### src/rtl/cpu_pkg.sv
// rtl/cpu_pkg.sv - shared widths, loader state encoding and bus-ownership codes
package cpu_pkg;

    localparam int ADDR_W = 4;
    localparam int DATA_W = 8;
    localparam int DEPTH  = 16;

    // Deasserted level of every active-low datapath strobe.
    localparam logic STROBE_IDLE = 1'b1;

    typedef enum logic [2:0] {
        LD_IDLE  = 3'd0,
        LD_WAIT  = 3'd1,
        LD_ADDR  = 3'd2,
        LD_DATA  = 3'd3,
        LD_WRITE = 3'd4,
        LD_DONE  = 3'd5
    } loader_state_e;

    typedef enum logic [1:0] {
        BUS_OWNER_NONE   = 2'd0,
        BUS_OWNER_CPU    = 2'd1,
        BUS_OWNER_LOADER = 2'd2
    } bus_owner_e;

endpackage

### src/rtl/program_loader.sv
// rtl/program_loader.sv - streams a program image into the shared RAM while the CPU is held
module program_loader #(
    parameter int ADDR_W = cpu_pkg::ADDR_W,
    parameter int DATA_W = cpu_pkg::DATA_W,
    parameter int DEPTH  = cpu_pkg::DEPTH
) (
    input  logic              clk,
    input  logic              rst_n,
    input  logic              start,
    input  logic              abort,
    input  logic [ADDR_W-1:0] base_addr,
    input  logic [ADDR_W:0]   length,
    input  logic              in_valid,
    input  logic [DATA_W-1:0] in_data,
    output logic              in_ready,
    output logic [DATA_W-1:0] bus_out,
    output logic              bus_oe,
    output logic              mar_addr_load_n,
    output logic              mar_mem_load_n,
    output logic              ram_load_n,
    output logic              cpu_hold,
    output logic              busy,
    output logic              done
);
    import cpu_pkg::*;

    loader_state_e     state_q, state_d;
    logic [ADDR_W-1:0] base_q, base_d;
    logic [ADDR_W:0]   len_q, len_d;
    logic [ADDR_W:0]   count_q, count_d;
    logic [DATA_W-1:0] data_q, data_d;
    logic [ADDR_W:0]   count_inc;
    logic [ADDR_W-1:0] wr_addr;

    assign count_inc = count_q + (ADDR_W+1)'(1);
    assign wr_addr   = ADDR_W'(({1'b0, base_q} + count_q) % (ADDR_W+1)'(DEPTH));

    // State and datapath update on the falling edge so everything is settled
    // by the rising edge where the MAR and RAM sample the bus.
    always_ff @(negedge clk) begin
        if (!rst_n) begin
            state_q <= LD_IDLE;
        end else begin
            state_q <= state_d;
        end
    end

    always_comb begin
        state_d = state_q;
        case (state_q)
            LD_IDLE:  if (start && !abort) state_d = (length == '0) ? LD_DONE : LD_WAIT;
            LD_WAIT:  if (in_valid) state_d = LD_ADDR;
            LD_ADDR:  state_d = LD_DATA;
            LD_DATA:  state_d = LD_WRITE;
            LD_WRITE: state_d = (count_inc == len_q) ? LD_DONE : LD_WAIT;
            LD_DONE:  state_d = LD_IDLE;
            default:  state_d = LD_IDLE;
        endcase
        if (abort && state_q != LD_IDLE) state_d = LD_IDLE;
    end

    always_ff @(negedge clk) begin
        if (!rst_n) begin
            base_q  <= '0;
            len_q   <= '0;
            count_q <= '0;
            data_q  <= '0;
        end else begin
            base_q  <= base_d;
            len_q   <= len_d;
            count_q <= count_d;
            data_q  <= data_d;
        end
    end

    always_comb begin
        base_d  = base_q;
        len_d   = len_q;
        count_d = count_q;
        data_d  = data_q;
        case (state_q)
            LD_IDLE: begin
                if (start && !abort) begin
                    base_d  = base_addr;
                    len_d   = length;
                    count_d = '0;
                end
            end
            LD_WAIT:  if (in_valid) data_d = in_data;
            LD_WRITE: count_d = count_inc;
            default: ;
        endcase
    end

    always_comb begin
        in_ready        = 1'b0;
        bus_out         = '0;
        bus_oe          = 1'b0;
        mar_addr_load_n = STROBE_IDLE;
        mar_mem_load_n  = STROBE_IDLE;
        ram_load_n      = STROBE_IDLE;
        cpu_hold        = 1'b0;
        busy            = 1'b0;
        done            = 1'b0;
        case (state_q)
            LD_WAIT: begin
                in_ready = 1'b1;
                cpu_hold = 1'b1;
                busy     = 1'b1;
            end
            LD_ADDR: begin
                bus_oe          = 1'b1;
                bus_out         = {{(DATA_W-ADDR_W){1'b0}}, wr_addr};
                mar_addr_load_n = ~STROBE_IDLE;
                cpu_hold        = 1'b1;
                busy            = 1'b1;
            end
            LD_DATA: begin
                bus_oe         = 1'b1;
                bus_out        = data_q;
                mar_mem_load_n = ~STROBE_IDLE;
                cpu_hold       = 1'b1;
                busy           = 1'b1;
            end
            LD_WRITE: begin
                ram_load_n = ~STROBE_IDLE;
                cpu_hold   = 1'b1;
                busy       = 1'b1;
            end
            LD_DONE: begin
                done     = 1'b1;
                cpu_hold = 1'b1;
            end
            default: ;
        endcase
    end

endmodule

### config.mk
export PLATFORM = asap7
export DESIGN_NAME = program_loader
export DESIGN_NICKNAME = d
export VERILOG_FILES = /design/src/rtl/cpu_pkg.sv /design/src/rtl/program_loader.sv
export SDC_FILE = /design/constraint.sdc
export NUM_CORES = 1
export LEC_CHECK = 0
export BUFFER_PORTS_ARGS = -buffer_cell BUFx2_ASAP7_75t_R
export CAP_MARGIN = 10
export CORE_MARGIN = 2
export CORE_UTILIZATION = 40
export CORNER = WC
export CTS_CLUSTER_DIAMETER = 40
export DETAILED_ROUTE_END_ITERATION = 16
export PLACE_DENSITY = 0.72
export SYNTH_ARGS = -nofsm -noshare
export SYNTH_HDL_FRONTEND = slang
export SYNTH_SLANG_ARGS = --single-unit
export TNS_END_PERCENT = 10
### constraint.sdc
# times in ps, capacitances in fF
create_clock -name clk -period 1450 [get_ports clk]
set_clock_uncertainty 10 [all_clocks]
set_input_delay 72.5 -clock clk [delete_from_list [all_inputs] [get_ports clk]]
set_output_delay 72.5 -clock clk [all_outputs]
set_load 2 [all_outputs]
==> metrics, run 1 <==
CP Class flip-flop to primary output; Mapped Cells 186; Finished Core Util around 43%; flops & latches, synth 25; largest cells by area after synthesis DFFLQNx1 29%, OA211x2 12%, NAND2x1 8.8%; CTS Root Cell BUFx2; Rel. slew slack 52.7%; pin count of the biggest net entering global routing 24; Clock Tree Buf Depth 2; via count 1492; dpl ws around 170 ps; DRT Pass-1 Iters 3; crit-path max FO 11; vias in the first global route roughly 1400; Slowest-stage cell, CP DFFLQNx1; final-report max-slew violation count 0; most frequent cells after synthesis 25 x DFFLQNx1, 25 x NAND2x1, 25 x OA211x2; postcts setup bufs 0; CTS resizes 0; Top Ports 38; fill count between 300 and 400; Mapped Avg Cell Area 0.133 um^2; total power between 30 and 40 uW; H-tree depth 1; Max VDD drop 0.340 mV; Post-layout nets 218; RR Startpoint state_q[0]$_SDFFE_NP0P_; Num CTS Buffers 3; setup ws final 76.9 ps; total grt overflow 0; crit-path max cell delay approximately 150 ps; Placer Congestion approximately 0.51; Cell Area, Synth 24.8 um^2; synth warn 1; Async S/R FF share, synth 0%; status finished clean; area share of the largest cell type after synthesis between 20 and 30%; Worst EP required about 1400 ps; die span in y 11.9 um; Sink Count 25; first-pass GRT wire length 673 um; Port Buffers 37; CTS Hold Bufs 0; WL per Instance 1.69 um; ys flop type DFFLQNx1; Vias/cell 5.99; initial core utilization 42.2%; # rows 28; post-route DRC violation count 0; worst skew pair latency 76 ps; diode count 0; cells along the critical path OR2x2 -> FAx1 -> INVx1 -> FAx1 -> XNOR2x2 -> XNOR2x2 -> OA211x2 -> BUFx2; synth unique cells 28; final WL 420 um; Iter 0 DRT Violations 40; Leak around 0.33 uW; hold_sp data_q[3]$_SDFFE_NN0P_; Critical Path Start Type flip-flop; max_cap viols 0; setup TNS 0 ps; core area 58.8 um^2; Reg clk slew, reported paths 52 ps; die area 141 um^2; CP endpoint kind primary output; post-route ant nets 0; register area share after synthesis 29.4%; final setup vio count 0; Worst Path Arrival approximately 1300 ps; Hold Fails Final Rpt 0; synthesized net count 210; cell taking the most area after synthesis DFFLQNx1; RSZ-0062 raised after global routing no; share of cells above drive strength 1 52.3%; CTS tree built; P per Cell Area 1410 nW/um^2; slew of the pin with the lowest slew margin 151 ps; DP Wirelength 334 um; worst hold-check path type flip-flop to flip-flop; Total GRT Usage 3.73%; launch point of the worst path count_q[0]$_SDFFE_NN0P_; P&R area growth vs syn 2.29%; die width 11.9 um
per-layer routing:
metal  vias up  GRT usage (%)  routed length (um)  part of all wire (%)
M7           -              0                   0                     0
M6           0              0                   0                     0
M5           0           1.81                  31                   7.4
M4          26           2.34                  40                   9.5
M3          71           6.93                 190                    45
M2         782           7.30                 158                    38
M1         613              -                   -                     -
worst max-delay path: cells and delay by family (launching register included):
family | cells | cell delay, ps
buffers and inverters | 2 | 65
AND/OR/NAND/NOR | 1 | 55
flip-flops | 1 | 147
XOR/XNOR | 2 | 105
adder cells (fa/ha/maj) | 2 | 68
AO/OA/AOI/OAI | 1 | 48
registers in the layout, indices dropped and copies added, names as in the netlist:
| name | count |
|---|---|
| data_q | 8 |
| state_q | 3 |
| count_q | 5 |
| base_q | 4 |
| len_q | 5 |
worst paths after layout:
check	cells after the start	slack, ps	to
setup / recovery	8	77	bus_out[3]
hold / removal	2	119	data_q[3]$_SDFFE_NN0P_
setup reg to reg	5	1035	base_q[0]$_SDFFE_NN0P_
hold reg to reg	2	119	data_q[3]$_SDFFE_NN0P_
per-stage QoR:
stage	cells	hold slack [ps]	area, um^2
2_1_floorplan	186	119	24.8
3_3_place_gp	245	122	25.0
3_5_place_dp	245	122	25.0
4_1_cts	249	120	25.4
5_1_grt	249	122	25.4
6_report	249	119	25.4
cells by family (layout without fill, tap and decap cells):
family                   after synthesis  in the layout  synth area share, %
buffers and inverters                 46             53                 19.1
adder cells (fa/ha/maj)                2              2                 1.65
AO/OA/AOI/OAI                         40             40                 18.3
XOR/XNOR                              12             12                 7.76
AND/OR/NAND/NOR                       61             61                 23.9
flip-flops                            25             25                 29.4
placed cells by master, fill, tap and decap left out, types with 5 or more instances in the layout:
cell       n
OA211x2   25
NAND2x1   25
DFFLQNx1  25
XNOR2x2    8
AND3x1     5
BUFx2     40
OR4x1      5
INVx1     10
OA21x2     5
AND2x2     6
where the power goes:
part	internal, uW	switching [uW]
sequential	17.2	1.23
combinational	4.57	3.62
clock	3.95	4.90
cell type report:
class	count	area (um^2)	share of cell area (%)
Timing Repair Buffer	37	2.70	10.6
Multi-Input combinational cell	115	12.8	50.4
Inverter	12	0.554	2.18
Tap cell	56	1.63	6.43
Sequential cell	25	7.29	28.7
Clock buffer	4	0.423	1.67
Power figures use the tool's default switching activity.
==> run 2, diff against run 1 <==
--- a/config.mk
+++ b/config.mk
@@ -7,12 +7,14 @@
 export LEC_CHECK = 0
 export BUFFER_PORTS_ARGS = -buffer_cell BUFx2_ASAP7_75t_R
 export CAP_MARGIN = 10
+export CELL_PAD_IN_SITES_DETAIL_PLACEMENT = 1
+export CELL_PAD_IN_SITES_GLOBAL_PLACEMENT = 1
 export CORE_MARGIN = 2
 export CORE_UTILIZATION = 40
 export CORNER = WC
 export CTS_CLUSTER_DIAMETER = 40
 export DETAILED_ROUTE_END_ITERATION = 16
-export PLACE_DENSITY = 0.72
+export PLACE_DENSITY = 0.85
 export SYNTH_ARGS = -nofsm -noshare
 export SYNTH_HDL_FRONTEND = slang
 export SYNTH_SLANG_ARGS = --single-unit
==> run 2 against run 1 <==
Net effect:
- flip-flop and latch count stayed put
- utilization is 0.22 points lower
- largest cell class unchanged
- non-clock buffer count stayed put
- highest routed layer unchanged
- largest power group unchanged
- setup slack better by 0.73 ps
- critical path depth stayed put
- clock-buffer cell count stayed put
- critical endpoint unchanged
- register-to-register slack worse by 5 ps
==> metrics, run 2 (synthesized netlist as in run 1, its figures left out) <==
status finished clean; DRT Pass-1 Iters 2; diode count 0; CTS tree built; die area between 100 and 150 um^2; max FFs per register 8; share of cells above drive strength 1 52.3%; CP Class flip-flop to primary output; Leak 0.324 uW; FF-to-FF End base_q[0]$_SDFFE_NN0P_; Critical Path Start Type flip-flop; Total GRT Usage 3.88%; Num CTS Buffers 3; hold_sp data_q[3]$_SDFFE_NN0P_; post-route insts no fill roughly 250; final setup vio count 0; commonest non-fill, non-tap cell in the layout BUFx2; WL per Instance 1.77 um; CP endpoint kind primary output; Iter 0 DRT Violations 16; first-pass GRT wire length around 700 um; die width 11.9 um; Reg clk slew, reported paths just over 50 ps; Sink Count 25; M2 wire length between 150 and 200 um; worst hold-check path type flip-flop to flip-flop; initial core utilization 42.2%; postcts setup bufs 0; vias in the first global route approximately 1500; dpl ws 167 ps; setup TNS 0 ps; M4 routed WL 34 um; slew of the pin with the lowest slew margin between 100 and 150 ps; total grt overflow 0; Max VDD drop 0.342 mV; H-tree depth 1; FF-to-FF path depth 5; Post-layout nets around 220; core area between 50 and 60 um^2; RSZ-0062 raised after global routing no; placed cell count around 250; worst hold path endpoint data_q[3]$_SDFFE_NN0P_; DP Wirelength 356 um; worst skew pair latency 77 ps; Non-Filler Cell Area, Final 25.3 um^2; P&R area growth vs syn 1.76%; CTS Root Cell BUFx2; Post-DP Area between 20 and 25 um^2; die span in y 11.9 um; CTS resizes 0; RR Startpoint state_q[0]$_SDFFE_NP0P_; post-route ant nets 0; max_cap viols 0; final WL 440 um; most frequent cells in the layout 41 x BUFx2, 25 x NAND2x1, 25 x OA211x2, 25 x DFFLQNx1, 10 x INVx1; Biggest register data_q; P per Cell Area 1350 nW/um^2; # rows 28; hold path cells 2; post-route DRC violation count 0; Rel. slew slack 54.1%; Hold Fails Final Rpt 0; r2r setup slk 1030 ps; setup ws final 77.6 ps; pin count of the biggest net entering global routing 24; Worst EP required around 1400 ps; Placer Congestion 0.502; Hold WS 120 ps; biggest regs data_q x8, count_q x5, len_q x5; crit-path max FO 11; final-report max-slew violation count 0; Vias/cell 6.04; via count 1505; CTS Hold Bufs 0; wire length on M3 204 um; Port Buffers 37; Worst Path Arrival 1290 ps; Top Ports 38; Clock Tree Buf Depth 2
-- run 2: cell count changes in the layout (fill, tap and decap cells not counted) --
cell,previous run,this run
BUFx10,1,0
BUFx2,40,41
-- run 2: cell type report --
| type | count | area [um^2] |
|---|---|---|
| inverters | 12 | 0.554 |
| repair buffers | 37 | 2.70 |
| well taps | 56 | 1.63 |
| clock buffers | 4 | 0.292 |
| flip-flops and latches | 25 | 7.29 |
| fillers | 395 | 33.5 |
| multi-input cells | 115 | 12.8 |
-- run 2: per-stage QoR --
stage               total power, uW  util [%]
finish                         34.0      43.0
global route                   35.1      43.0
CTS                            34.2      43.0
detailed placement             27.6      42.5
global placement               27.6      42.5
floorplan                      28.5         -
-- run 2: where the power goes --
| group | switching [uW] | internal [uW] | leakage, uW |
|---|---|---|---|
| clock | 4.85 | 2.20 | 0.00377 |
| combinational | 3.63 | 4.57 | 0.255 |
| sequential | 1.23 | 17.2 | 0.0658 |
| total | 9.71 | 24.0 | 0.324 |
-- run 2: how the worst max path moves through the flow --
stage,startpoint,end,slack [ps],depth (start not counted)
after detailed placement,count_q[0]$_SDFFE_NN0P_,bus_out[3],167,8
after global routing,count_q[0]$_SDFFE_NN0P_,bus_out[3],59,8
final,count_q[0]$_SDFFE_NN0P_,bus_out[3],78,8
after floorplan,count_q[0]$_SDFFE_NN0P_,bus_out[3],194,9
after global placement,count_q[0]$_SDFFE_NN0P_,bus_out[3],171,8
after CTS,count_q[0]$_SDFFE_NN0P_,bus_out[3],73,8
-- run 2: critical path, cell delays in order (launching register included) --
cell      delay, ps
DFFLQNx1        147
OR2x2            55
FAx1             31
INVx1            29
FAx1             37
XNOR2x2          65
XNOR2x2          39
OA211x2          48
BUFx2            36
-- run 2: routing by layer --
layer	GRT usage [%]	up-vias	share of wire (%)
M7	0	-	0
M6	0	0	0
M5	1.69	0	7.0
M4	1.96	28	7.7
M3	7.65	59	46
M2	7.65	805	39
M1	-	613	-
